$ cat config.mk
export PLATFORM = ihp-sg13g2
export DESIGN_NAME = mem_lsu
export DESIGN_NICKNAME = d
export VERILOG_FILES = /design/src/rtl/riscv_pkg.sv /design/src/rtl/mem_lsu_align.sv /design/src/rtl/mem_lsu.sv
export SDC_FILE = /design/constraint.sdc
export NUM_CORES = 1
export LEC_CHECK = 0
export BUFFER_PORTS_ARGS = -buffer_cell sg13g2_buf_2
export CORE_AREA = 20 20 189 192
export CTS_BUF_LIST = sg13g2_buf_16
export DETAILED_ROUTE_END_ITERATION = 10
export DIE_AREA = 0 0 209 212
export GPL_ROUTABILITY_DRIVEN = 0
export GPL_TIMING_DRIVEN = 0
export PLACE_DENSITY = 0.77
export RECOVER_POWER = 50
export SETUP_SLACK_MARGIN = 0.4
export SLEW_MARGIN = 20
export SYNTH_ARGS = -nofsm -noshare
export SYNTH_HDL_FRONTEND = slang
export SYNTH_SLANG_ARGS = --single-unit
$ cat constraint.sdc
create_clock -name clk_i -period 1.1 [get_ports clk_i]
set_input_delay 0.165 -clock clk_i [delete_from_list [all_inputs] [get_ports clk_i]]
set_output_delay 0.165 -clock clk_i [all_outputs]
set_load 0.02 [all_outputs]
$ cat src/rtl/riscv_pkg.sv
// Shared core definitions used by the MEM-stage load/store unit.
package riscv_pkg;

    typedef enum logic [1:0] {
        LSU_IDLE,
        LSU_REQ,
        LSU_WAIT_RSP
    } lsu_state_t;

    localparam logic [31:0] TRAP_CODE_LOAD_ADDR_MISALIGNED  = 32'd4;
    localparam logic [31:0] TRAP_CODE_STORE_ADDR_MISALIGNED = 32'd6;

    // Byte accesses can never be misaligned, so only half/word sizes are inputs.
    function automatic logic lsu_misaligned(input logic [1:0] off, input logic half, input logic word);
        return (half & off[0]) | (word & (off != 2'b00));
    endfunction

endpackage

$ cat src/rtl/mem_lsu_align.sv
// Byte-lane steering for stores and extract/extend for loads; purely combinational.
module lsu_align
    import riscv_pkg::*;
(
    input  logic [1:0]  st_off_i,
    input  logic        st_byte_i,
    input  logic        st_half_i,
    input  logic [31:0] st_wdata_i,
    output logic [3:0]  st_wstrb_o,
    output logic [31:0] st_wdata_o,
    input  logic [1:0]  ld_off_i,
    input  logic        ld_b_i,
    input  logic        ld_bu_i,
    input  logic        ld_h_i,
    input  logic        ld_hu_i,
    input  logic [31:0] ld_rdata_i,
    output logic [31:0] ld_data_o
);

    logic [31:0] ld_shift;

    always_comb begin
        st_wstrb_o = 4'b1111;
        st_wdata_o = st_wdata_i;
        if (st_byte_i) begin
            st_wstrb_o = 4'b0001 << st_off_i;
            st_wdata_o = {4{st_wdata_i[7:0]}};
        end else if (st_half_i) begin
            st_wstrb_o = 4'b0011 << st_off_i;
            st_wdata_o = {2{st_wdata_i[15:0]}};
        end
    end

    always_comb begin
        ld_shift  = ld_rdata_i >> {ld_off_i, 3'b000};
        ld_data_o = ld_shift;
        if (ld_b_i)       ld_data_o = {{24{ld_shift[7]}}, ld_shift[7:0]};
        else if (ld_bu_i) ld_data_o = {24'h0, ld_shift[7:0]};
        else if (ld_h_i)  ld_data_o = {{16{ld_shift[15]}}, ld_shift[15:0]};
        else if (ld_hu_i) ld_data_o = {16'h0, ld_shift[15:0]};
    end

endmodule

$ cat src/rtl/mem_lsu.sv
// MEM-stage load/store unit: request/response FSM, misalignment traps and pipeline stall.
module mem_lsu
    import riscv_pkg::*;
(
    input  logic        clk_i,
    input  logic        rst_ni,
    input  logic        lsu_start_i,
    input  logic        lsu_is_read_i,
    input  logic        lsu_is_write_i,
    input  logic [31:0] lsu_addr_i,
    input  logic [31:0] lsu_wdata_i,
    input  logic        lsu_size_b_i,
    input  logic        lsu_size_bu_i,
    input  logic        lsu_size_h_i,
    input  logic        lsu_size_hu_i,
    input  logic        lsu_size_w_i,
    input  logic        lsu_flush_i,
    output logic        dmem_req_valid_o,
    input  logic        dmem_req_ready_i,
    output logic [31:0] dmem_req_addr_o,
    output logic        dmem_req_we_o,
    output logic [3:0]  dmem_req_wstrb_o,
    output logic [31:0] dmem_req_wdata_o,
    input  logic        dmem_rsp_valid_i,
    input  logic [31:0] dmem_rsp_rdata_i,
    output logic        lsu_busy_o,
    output logic        lsu_done_o,
    output logic [31:0] lsu_load_data_o,
    output logic        lsu_trap_valid_o,
    output logic [31:0] lsu_trap_mcause_o,
    output logic [31:0] lsu_trap_addr_o
);

    lsu_state_t  state_q, state_d;
    logic        drop_q, drop_d;
    logic        req_valid_q, req_valid_d;
    logic [31:0] req_addr_q, req_addr_d;
    logic        we_q, we_d;
    logic [3:0]  wstrb_q, wstrb_d;
    logic [31:0] wdata_q, wdata_d;
    logic [1:0]  off_q, off_d;
    logic [3:0]  ld_sz_q, ld_sz_d;   // {b, bu, h, hu}; all zero means word
    logic        done_q, done_d;
    logic [31:0] ld_data_q, ld_data_d;
    logic        trap_q, trap_d;
    logic [31:0] mcause_q, mcause_d;
    logic [31:0] trap_addr_q, trap_addr_d;

    logic        misaligned;
    logic [3:0]  st_wstrb;
    logic [31:0] st_wdata, ld_fmt;

    assign misaligned = lsu_misaligned(lsu_addr_i[1:0], lsu_size_h_i | lsu_size_hu_i, lsu_size_w_i);

    lsu_align u_align (
        .st_off_i   (lsu_addr_i[1:0]),
        .st_byte_i  (lsu_size_b_i | lsu_size_bu_i),
        .st_half_i  (lsu_size_h_i | lsu_size_hu_i),
        .st_wdata_i (lsu_wdata_i),
        .st_wstrb_o (st_wstrb),
        .st_wdata_o (st_wdata),
        .ld_off_i   (off_q),
        .ld_b_i     (ld_sz_q[3]),
        .ld_bu_i    (ld_sz_q[2]),
        .ld_h_i     (ld_sz_q[1]),
        .ld_hu_i    (ld_sz_q[0]),
        .ld_rdata_i (dmem_rsp_rdata_i),
        .ld_data_o  (ld_fmt)
    );

    always_comb begin
        state_d     = state_q;
        drop_d      = drop_q;
        req_addr_d  = req_addr_q;
        we_d        = we_q;
        wstrb_d     = wstrb_q;
        wdata_d     = wdata_q;
        off_d       = off_q;
        ld_sz_d     = ld_sz_q;
        done_d      = 1'b0;
        ld_data_d   = ld_data_q;
        trap_d      = 1'b0;
        mcause_d    = mcause_q;
        trap_addr_d = trap_addr_q;
        unique case (state_q)
            LSU_IDLE: begin
                if (lsu_start_i && !lsu_flush_i) begin
                    if (misaligned) begin
                        trap_d      = 1'b1;
                        mcause_d    = lsu_is_read_i ? TRAP_CODE_LOAD_ADDR_MISALIGNED
                                                    : TRAP_CODE_STORE_ADDR_MISALIGNED;
                        trap_addr_d = lsu_addr_i;
                    end else begin
                        state_d    = LSU_REQ;
                        drop_d     = 1'b0;
                        req_addr_d = {lsu_addr_i[31:2], 2'b00};
                        we_d       = lsu_is_write_i;
                        wstrb_d    = lsu_is_write_i ? st_wstrb : 4'b0000;
                        wdata_d    = st_wdata;
                        off_d      = lsu_addr_i[1:0];
                        ld_sz_d    = {lsu_size_b_i, lsu_size_bu_i, lsu_size_h_i, lsu_size_hu_i};
                    end
                end
            end
            LSU_REQ: begin
                // An accepted request must still be drained even if flushed in the same cycle.
                if (dmem_req_ready_i) begin
                    state_d = LSU_WAIT_RSP;
                    drop_d  = lsu_flush_i;
                end else if (lsu_flush_i) begin
                    state_d = LSU_IDLE;
                end
            end
            LSU_WAIT_RSP: begin
                if (lsu_flush_i) drop_d = 1'b1;
                if (dmem_rsp_valid_i) begin
                    state_d = LSU_IDLE;
                    drop_d  = 1'b0;
                    if (!drop_q && !lsu_flush_i) begin
                        done_d = 1'b1;
                        if (!we_q) ld_data_d = ld_fmt;
                    end
                end
            end
            default: state_d = LSU_IDLE;
        endcase
        req_valid_d = (state_d == LSU_REQ);
    end

    always_ff @(posedge clk_i or negedge rst_ni) begin
        if (!rst_ni) begin
            state_q     <= LSU_IDLE;
            drop_q      <= 1'b0;
            req_valid_q <= 1'b0;
            req_addr_q  <= 32'h0;
            we_q        <= 1'b0;
            wstrb_q     <= 4'h0;
            wdata_q     <= 32'h0;
            off_q       <= 2'b00;
            ld_sz_q     <= 4'h0;
            done_q      <= 1'b0;
            ld_data_q   <= 32'h0;
            trap_q      <= 1'b0;
            mcause_q    <= 32'h0;
            trap_addr_q <= 32'h0;
        end else begin
            state_q     <= state_d;
            drop_q      <= drop_d;
            req_valid_q <= req_valid_d;
            req_addr_q  <= req_addr_d;
            we_q        <= we_d;
            wstrb_q     <= wstrb_d;
            wdata_q     <= wdata_d;
            off_q       <= off_d;
            ld_sz_q     <= ld_sz_d;
            done_q      <= done_d;
            ld_data_q   <= ld_data_d;
            trap_q      <= trap_d;
            mcause_q    <= mcause_d;
            trap_addr_q <= trap_addr_d;
        end
    end

    assign lsu_busy_o        = (state_q != LSU_IDLE) | (lsu_start_i & ~misaligned);
    assign dmem_req_valid_o  = req_valid_q;
    assign dmem_req_addr_o   = req_addr_q;
    assign dmem_req_we_o     = we_q;
    assign dmem_req_wstrb_o  = wstrb_q;
    assign dmem_req_wdata_o  = wdata_q;
    assign lsu_done_o        = done_q;
    assign lsu_load_data_o   = ld_data_q;
    assign lsu_trap_valid_o  = trap_q;
    assign lsu_trap_mcause_o = mcause_q;
    assign lsu_trap_addr_o   = trap_addr_q;

endmodule

==> results.json, run 1 <==
{
  "leakage_uw": 0.667,
  "grt_max_degree": 17,
  "vias": 6447,
  "finalPower_uw": 27300,
  "root_buffer": "buf_16",
  "first_global_vias": 6645,
  "layout.nets": 1199,
  "synth.avg_cell_area_um2": 23.0,
  "area_growth_syn_to_layout_pct": 78.0,
  "rsz0062_at_grt": "yes",
  "clk_pin_slew_ns": 0.02,
  "synth-seq-cells": 144,
  "diodes": 0,
  "cts_hold_buf": 0,
  "finalCriticalPeriod_ns": 1.23,
  "drv_fanout": 1,
  "grt-ovfl-total": 0,
  "ant_nets": 0,
  "synth_area_mm2": 0.0129,
  "die_y_um": 212,
  "die_area_mm2": 0.0443,
  "violations": "fanout limit, setup timing",
  "core_mm2": 0.0280,
  "routed_wirelength_mm": 40.4,
  "cts-buffers-inserted": 49,
  "nWellTaps": 0,
  "drive_gt1_share_pct": 51.0,
  "fin_area_mm2": 0.0229,
  "fin_skew_ns": 0.00621,
  "n_fill_cell": 844,
  "wl_per_cell_um": 36.6,
  "hold_class": "primary input to flop",
  "hold_viol": 0,
  "fmax_mhz": 812,
  "dpl_cell_area_mm2": 0.0158,
  "drt_pre_antenna_iters": 5,
  "avgViaCountPerCell": 5.84,
  "drt_iter0_drc": 406,
  "synthDistinctLibCells": 30,
  "clock-sinks": 144,
  "critPathKind": "flop to flop",
  "end_kind": "flop",
  "fp-row-count": 44,
  "hold_ws_ns": 0.0384,
  "worstPathMaxFanout": 8,
  "ys.warnings.count": 1,
  "timing.final.crit_share_pct": 112,
  "multi_input_area_mm2": 0.00475,
  "ctsHtreeMaxLevel": 5,
  "cts_tree": "done",
  "insertion_delay_ns": 0.29,
  "final_common_cell": "buf_1",
  "antenna_found_initial": 0,
  "synth-main-ff-cell": "dfrbpq_1",
  "ir_drop_mv": 11.8,
  "portBuffers": 243,
  "drc": 0,
  "status": "finished with violations",
  "mostFrequentLayoutCells": "buf_1 (186), buf_8 (165), mux2_1 (158)",
  "die_w_um": 209,
  "p_per_area_mw_per_mm2": 1190,
  "post-dp-hpwl_mm": 25.5,
  "dp_cells": 890,
  "fin_util_pct": 81.8,
  "cp.required_ns": 1.26,
  "finalWorstSetupSlack_ns": -0.131,
  "cts_max_path_buffers": 3,
  "worst_slew_pin_slew_ns": 0.287,
  "finalMaxSlewViolations": 0,
  "cp_data_arrival_time_ns": 1.39,
  "slew_headroom_pct": 88.5,
  "critPathLaunchType": "flop",
  "grt_first_pass_wirelength_mm": 56.3,
  "start_util_pct": 45.9,
  "io_pins": 278,
  "setup_violations": 136,
  "yosysSeqAreaShare_pct": 54.8,
  "drv_cap": 0,
  "layoutNonFillerInstCount": 1104,
  "track_usage_pct": 11.6,
  "syn_inst": 561,
  "register_area_mm2": 0.00730
}
## cell families after synthesis
logic type / synth area share (%)
AO/OA/AOI/OAI: 7.03
flip-flops: 54.8
buffers and inverters: 8.79
other: 0.0564
multiplexers: 23.0
AND/OR/NAND/NOR: 6.30
## worst max-delay path, cell delays in order (launching register included)
cell	delay, ns
dfrbpq_2	0.19
buf_8	0.08
or3_1	0.16
buf_2	0.08
nor2_2	0.09
buf_16	0.11
buf_16	0.08
buf_16	0.07
buf_16	0.07
mux2_1	0.17
## metrics by stage
stage | setup WS (ns) | setup TNS [ns]
after floorplan | 0.0423 | 0
after global placement | -1.05 | -147.88
after detailed placement | -0.849 | -77.49
after CTS | -0.131 | -10.02
after global routing | -0.182 | -17.96
final | -0.131 | -11.96
## final cells by class
class / instances / area share (%)
plain buffers: 70 / 5.52
repair buffers: 447 / 30.5
multi-input cells: 335 / 20.7
clock buffers: 49 / 9.70
tie cells: 32 / 1.01
clock inverters: 16 / 0.380
inverters: 11 / 0.317
flip-flops and latches: 144 / 31.9
## power by group
group / switching (µW) / total, µW / internal (µW)
sequential: 919 / 10500 / 9560
combinational: 3080 / 8010 / 4930
clock: 2340 / 8830 / 6490
## what timing repair did
| item | CTS | global route |
|---|---|---|
| setup endpoints to repair | 400 | 324 |
| pin swaps | 9 | 5 |
| gates resized for setup | 403 | 44 |
| setup buffers | 101 | 48 |
## final timing paths
kind                             startpoint                   to  slack [ns]  cells past startpoint
worst max-delay path             state_q[0]  dmem_req_addr_o[30]       -0.13                      9
worst min-delay path            lsu_flush_i           state_q[0]        0.04                      2
worst max register to register   state_q[0]  dmem_req_addr_o[30]       -0.13                      9
worst min register to register   ld_sz_q[2]           ld_sz_q[2]        0.31                      1
max in group asynchronous            rst_ni           ld_sz_q[2]        0.10                      5
min in group asynchronous            rst_ni   lsu_trap_addr_o[1]        0.49                      3
## metal layers
| layer | wire, µm | GRT usage, % |
|---|---|---|
| Metal2 | 22200 | 30.1 |
| Metal3 | 17000 | 17.8 |
| Metal4 | 1260 | 0.252 |
| Metal5 | 0 | 0 |
## registers in the layout (all words and copies together), names as in the netlist
signal	flops
lsu_load_data_o	32
dmem_req_wdata_o	32
off_q	2
dmem_req_we_o	1
drop_q	1
lsu_trap_mcause_o	2
lsu_trap_valid_o	1
lsu_trap_addr_o	32
ld_sz_q	4
dmem_req_addr_o	30
state_q	2
dmem_req_wstrb_o	4
lsu_done_o	1
## cells in the mapped netlist, types with 2 or more instances
cell type | instances | area share [%]
nor3_1 | 3 | 0.21
buf_8 | 7 | 1.3
nand2_1 | 28 | 1.6
nor2b_1 | 5 | 0.35
buf_2 | 10 | 0.70
a22oi_1 | 9 | 0.76
nor3_2 | 2 | 0.25
o21ai_1 | 15 | 1.1
buf_4 | 7 | 0.79
a21oi_2 | 21 | 2.4
or2_1 | 10 | 0.70
dfrbpq_1 | 144 | 55
nor4_2 | 2 | 0.34
inv_1 | 11 | 0.47
and2_1 | 10 | 0.70
a21o_1 | 17 | 1.7
nand2b_1 | 2 | 0.14
nor2_1 | 29 | 1.6
mux2_2 | 3 | 0.47
mux2_1 | 158 | 22
a21oi_1 | 15 | 1.1
buf_1 | 36 | 2.0
buf_16 | 10 | 3.5
Note: power is estimated with default switching activity, not from simulation.
==> run 2: changes to the inputs <==
==> constraint.sdc (replaced) <==
create_clock -name clk_i -period 1.1 [get_ports clk_i]
set_input_delay 0.165 -clock clk_i [delete_from_list [all_inputs] [get_ports clk_i]]
set_output_delay 0.165 -clock clk_i [all_outputs]
set_load 0.005 [all_outputs]
==> results.json, run 2 (synthesis results as in run 1) <==
{
  "diodes": 0,
  "hold_viol": 0,
  "rsz0062_at_grt": "yes",
  "drt_iter0_drc": 305,
  "end_kind": "flop",
  "antenna_found_initial": 0,
  "track_usage_pct": 10.3,
  "finalMaxSlewViolations": 0,
  "wl_per_cell_um": 32.5,
  "post-dp-hpwl_mm": 25.5,
  "drc": 0,
  "drv_cap": 0,
  "cp_cell_sequence": "buf_8, or3_1, or4_1, buf_8, buf_16, buf_16, buf_16, mux2_1",
  "hold_class": "primary input to flop",
  "cts-buffers-inserted": 49,
  "dr_wl_metal4_um": 858,
  "final_common_cell": "buf_2",
  "finalWorstSetupSlack_ns": -0.111,
  "first_global_vias": 6450,
  "r2r_cells": 8,
  "cpMostUsedCell": "buf_16",
  "wl_metal3_mm": 16.2,
  "whs_path_depth": 2,
  "slew_headroom_pct": 88.6,
  "grt_max_degree": 17,
  "die_w_um": 209,
  "fp-row-count": 44,
  "drive_gt1_share_pct": 41.8,
  "leakage_uw": 0.696,
  "critPathSlowestCell": "or4_1",
  "ant_nets": 0,
  "ir_drop_mv": 17.6,
  "io_pins": 278,
  "path_delay_family": "buffers and inverters",
  "drt_pre_antenna_iters": 4,
  "nWellTaps": 0,
  "start_util_pct": 45.9,
  "layout.nets": 1226,
  "cts_tree": "done",
  "fmax_mhz": 826,
  "clk_pin_slew_ns": 0.02,
  "insertion_delay_ns": 0.28,
  "grt_first_pass_wirelength_mm": 50.8,
  "status": "finished with violations",
  "critPathLaunchType": "flop",
  "drv_fanout": 1,
  "avgViaCountPerCell": 5.49,
  "grt-ovfl-total": 0,
  "die_area_mm2": 0.0443,
  "worstSetupPathDepth": 8,
  "worst-path-buf-inv": 5,
  "n_fill_cell": 1011,
  "fin_tns_setup_ns": -6.06,
  "vias": 6205,
  "post-place-ws_ns": -0.849,
  "wl_metal2_mm": 19.7,
  "portBuffers": 243,
  "violations": "fanout limit, setup timing",
  "fin_skew_ns": 0.00467,
  "cp_data_arrival_time_ns": 1.37,
  "die_y_um": 212,
  "core_mm2": 0.0280,
  "cts_max_path_buffers": 3,
  "dpl_cell_area_mm2": 0.0158,
  "area_growth_syn_to_layout_pct": 66.2,
  "p_per_area_mw_per_mm2": 1140,
  "clock-sinks": 144,
  "finalCriticalPeriod_ns": 1.21,
  "fin_area_mm2": 0.0214,
  "mostFrequentLayoutCells": "buf_2 (228), buf_1 (215), mux2_1 (158)",
  "setup_violations": 119,
  "worstPathMaxFanout": 8,
  "ctsHtreeMaxLevel": 5,
  "slowest_delay_ns": 0.19,
  "cp.required_ns": 1.26,
  "timing.final.crit_share_pct": 110,
  "root_buffer": "buf_16",
  "worst_slew_pin_slew_ns": 0.285,
  "routed_wirelength_mm": 36.7,
  "critPathKind": "flop to flop"
}
-- run 2: final timing paths --
| kind | from | end | slack (ns) |
|---|---|---|---|
| setup / recovery | state_q[1] | lsu_trap_addr_o[12] | -0.11 |
| hold / removal | lsu_flush_i | state_q[0] | 0.03 |
| setup reg to reg | state_q[1] | lsu_trap_addr_o[12] | -0.11 |
| hold reg to reg | lsu_trap_mcause_o[2] | lsu_trap_mcause_o[2] | 0.29 |
| max in group asynchronous | rst_ni | lsu_trap_addr_o[18] | 0.13 |
| min in group asynchronous | rst_ni | lsu_trap_addr_o[0] | 0.33 |
-- run 2: what timing repair did --
| action | CTS | global route |
|---|---|---|
| hold buffers | 1 | 0 |
| hold endpoints to repair | 1 | 0 |
| pin swaps | 12 | 6 |
| gates resized for setup | 151 | 100 |
| setup endpoints to repair | 371 | 318 |
| setup buffers | 124 | 51 |
-- run 2: layout make-up --
type / instances / area [µm²] / share of cell area (%)
Timing Repair Buffer: 474 / 5580 / 26.1
Buffer: 70 / 1310 / 6.11
Tie cell: 32 / 232 / 1.09
Sequential cell: 144 / 7150 / 33.4
Clock inverter: 16 / 87.1 / 0.407
Multi-Input combinational cell: 335 / 4730 / 22.1
Inverter: 11 / 85.3 / 0.398
Clock buffer: 49 / 2220 / 10.4
-- run 2: per-stage QoR --
stage	hold WS (ns)	total power [µW]	std cells	utilization (%)
4_1_cts	0.0115	23500	1080	72.2
6_report	0.0303	24400	1131	76.4
2_1_floorplan	0.221	11600	592	-
3_5_place_dp	0.275	13600	890	56.3
3_3_place_gp	0.272	13500	835	54.9
5_1_grt	0.0271	25200	1131	76.4
-- run 2: per-layer routing --
| metal | track usage, % | share of wire [%] |
|---|---|---|
| Metal2 | 25.5 | 54 |
| Metal4 | 0.0604 | 2.3 |
| Metal3 | 16.6 | 44 |
| Metal5 | 0 | 0 |
-- run 2: power by group --
part / switching [µW] / internal [µW]
clock network: 2280 / 6490
logic: 2150 / 3510
registers: 629 / 9360
==> run 3: changes to the inputs <==
- CORE_AREA: 20 20 189 192 -> 20 20 188 191
- DIE_AREA: 0 0 209 212 -> 0 0 208 211
- SYNTH_HIERARCHICAL: not set -> 1
==> results.json, run 3 <==
{
  "yosys.area_share.simple_pct": 7.65,
  "worst_slew_pin_slew_ns": 0.253,
  "clk_pin_slew_ns": 0.02,
  "core_mm2": 0.0279,
  "nWellTaps": 0,
  "vias": 6397,
  "p_clk_share_pct": 36.2,
  "mostFrequentLayoutCells": "buf_2 (235), buf_1 (207), mux2_1 (164)",
  "rsz0062_at_grt": "yes",
  "critPathLaunchType": "flop",
  "setup_violations": 113,
  "die_y_um": 211,
  "finalWorstSetupSlack_ns": -0.118,
  "cp_data_arrival_time_ns": 1.38,
  "fin_skew_ns": 0.00559,
  "r2r_cells": 8,
  "io_pins": 278,
  "critPathKind": "flop to flop",
  "hold_class": "primary input to flop",
  "synth_most_common_cell": "mux2_1",
  "post-dp-hpwl_mm": 25.6,
  "p_int_uw": 19300,
  "die_area_mm2": 0.0439,
  "root_buffer": "buf_16",
  "final_common_cell": "buf_2",
  "die_w_um": 208,
  "yosysTopAreaCell": "dfrbpq_1",
  "p_sw_uw": 4970,
  "cpMostUsedCell": "buf_8",
  "p_per_area_mw_per_mm2": 1150,
  "cts-buffers-inserted": 49,
  "grt_max_degree": 17,
  "whs_path_depth": 2,
  "yosysSeqAreaShare_pct": 55.6,
  "synth_xor_area_share_pct": 0,
  "fin_tns_setup_ns": -3.40,
  "ctsHtreeMaxLevel": 5,
  "highest_layer": "Metal4",
  "worstSetupPathDepth": 8,
  "first_global_vias": 6418,
  "drv_fanout": 1,
  "slew_headroom_pct": 89.9,
  "start_util_pct": 45.5,
  "portBuffers": 245,
  "rrSetupSlack_ns": -0.12,
  "routed_wirelength_mm": 36.9,
  "grt-ovfl-total": 0,
  "leakage_uw": 0.708,
  "violations": "fanout limit, setup timing",
  "drt_iter0_drc": 429,
  "critPathSlowestCell": "mux2_2",
  "cp_cell_sequence": "buf_8, mux2_2, a22oi_1, buf_4, buf_8, buf_8, nand4_1, mux2_1",
  "diodes": 0,
  "hold_ws_ns": 0.0784,
  "worstPathMaxFanout": 5,
  "n_fill_cell": 992,
  "cts_tree": "done",
  "antenna_found_initial": 0,
  "muxShareOfSynthArea_pct": 23.6,
  "synthDistinctLibCells": 28,
  "sw_frac_of_total_pct": 20.5,
  "synth_common_cells": "mux2_1 (164), dfrbpq_1 (144), buf_1 (50)",
  "dr_wl_metal4_mm": 1.05,
  "drt_pre_antenna_iters": 4,
  "worst-path-buf-inv": 4,
  "synth-main-ff-cell": "dfrbpq_1",
  "timing.final.crit_share_pct": 111,
  "fp-row-count": 44,
  "grt_first_pass_wirelength_mm": 50.4,
  "path_delay_family": "buffers and inverters",
  "finalMaxSlewViolations": 0,
  "insertion_delay_ns": 0.28,
  "avgViaCountPerCell": 5.67,
  "synth_area_mm2": 0.0127,
  "ant_nets": 0,
  "synth-seq-cells": 144,
  "drv_cap": 0,
  "area_growth_syn_to_layout_pct": 66.0,
  "cts_max_path_buffers": 3,
  "slowest_delay_ns": 0.19,
  "synth.avg_cell_area_um2": 22.3,
  "wl_per_cell_um": 32.8,
  "fin_util_pct": 75.6,
  "cp.required_ns": 1.26,
  "synth_comb_area_leader": "multiplexers",
  "power_frac_seq_pct": 40.8,
  "fmax_mhz": 821,
  "ir_drop_mv": 35.4,
  "ys.warnings.count": 4,
  "synth-compound-area-share_pct": 5.02,
  "synth_top_area_share_pct": 55.6,
  "wl_metal3_mm": 16.6,
  "track_usage_pct": 10.4,
  "drive_gt1_share_pct": 39.7,
  "yosys-top-cells-area": "dfrbpq_1 (56%), mux2_1 (23%), buf_1 (2.9%)",
  "clock-sinks": 144,
  "status": "finished with violations",
  "drc": 0,
  "combPwrFrac_pct": 22.9,
  "end_kind": "flop",
  "hold_viol": 0,
  "layout.nets": 1223,
  "finalCriticalPeriod_ns": 1.22,
  "wl_metal2_mm": 19.3,
  "syn_inst": 569
}
[run 3: cell count changes after synthesis, moves of 6 or more]
cell,previous run,this run
o21ai_1,15,35
a21o_1,17,3
nand2_1,28,15
nand3_1,0,8
a21oi_2,21,0
mux2_1,158,164
buf_8,7,14
nor2b_1,5,13
buf_2,10,4
buf_16,10,3
nand4_1,0,19
nor2_1,29,5
buf_1,36,50
nand3b_1,0,10
[run 3: kinds of logic after synthesis]
kind of cell / Yosys count
buffers and inverters: 92
other: 1
flip-flops: 144
multiplexers: 165
AO/OA/AOI/OAI: 67
AND/OR/NAND/NOR: 100
[run 3: worst paths after layout]
kind	start	end
min in group asynchronous	rst_ni	lsu_load_data_o[25]
max reg2reg	off_q[1]	lsu_load_data_o[27]
max in group asynchronous	rst_ni	dmem_req_addr_o[13]
max	off_q[1]	lsu_load_data_o[27]
min	dmem_rsp_valid_i	lsu_done_o
min reg2reg	lsu_trap_mcause_o[2]	lsu_trap_mcause_o[2]
[run 3: layout make-up]
| type | instances | area (µm²) | share of cell area [%] |
|---|---|---|---|
| timing repair buffer | 463 | 5420 | 25.7 |
| multi-input combinational | 332 | 4640 | 22.0 |
| tie | 32 | 232 | 1.10 |
| clock buffer | 49 | 2220 | 10.6 |
| sequential | 144 | 7150 | 33.9 |
| clock inverter | 16 | 87.1 | 0.413 |
| inverter | 16 | 88.9 | 0.422 |
| buffer | 76 | 1230 | 5.84 |
[run 3: stage by stage]
step                cell area, µm²  std cells  total power (µW)  setup WS, ns
global route                 21100       1128             25100        -0.174
floorplan                    13200        600             11600        0.0482
CTS                          20200       1087             23500       -0.0871
global placement             15400        845             13500         -1.03
detailed placement           15800        900             13600        -0.739
finish                       21100       1128             24200        -0.118
[run 3: timing repair]
action | CTS | global route
hold buffers | 0 | 0
endpoints found under the setup margin | 332 | 315
setup buffers | 122 | 41
resized for setup | 162 | 66
cloned | 0 | 0
pin swaps | 21 | 13
[run 3: power groups by stage]
stage          sequential, µW  clock, µW  combinational, µW
3_5_place_dp             9780          0               3840
2_1_floorplan            9710          0               1850
3_3_place_gp             9800          0               3680
5_1_grt                 10000       9120               5960
6_report                 9900       8790               5550
4_1_cts                  9760       8790               5000
[run 3: routing by layer]
layer   up-vias  track usage [%]
Metal4        0                0
Metal3      197             16.8
Metal1     3166                -
Metal2     3034             25.5
Metal5        -                0
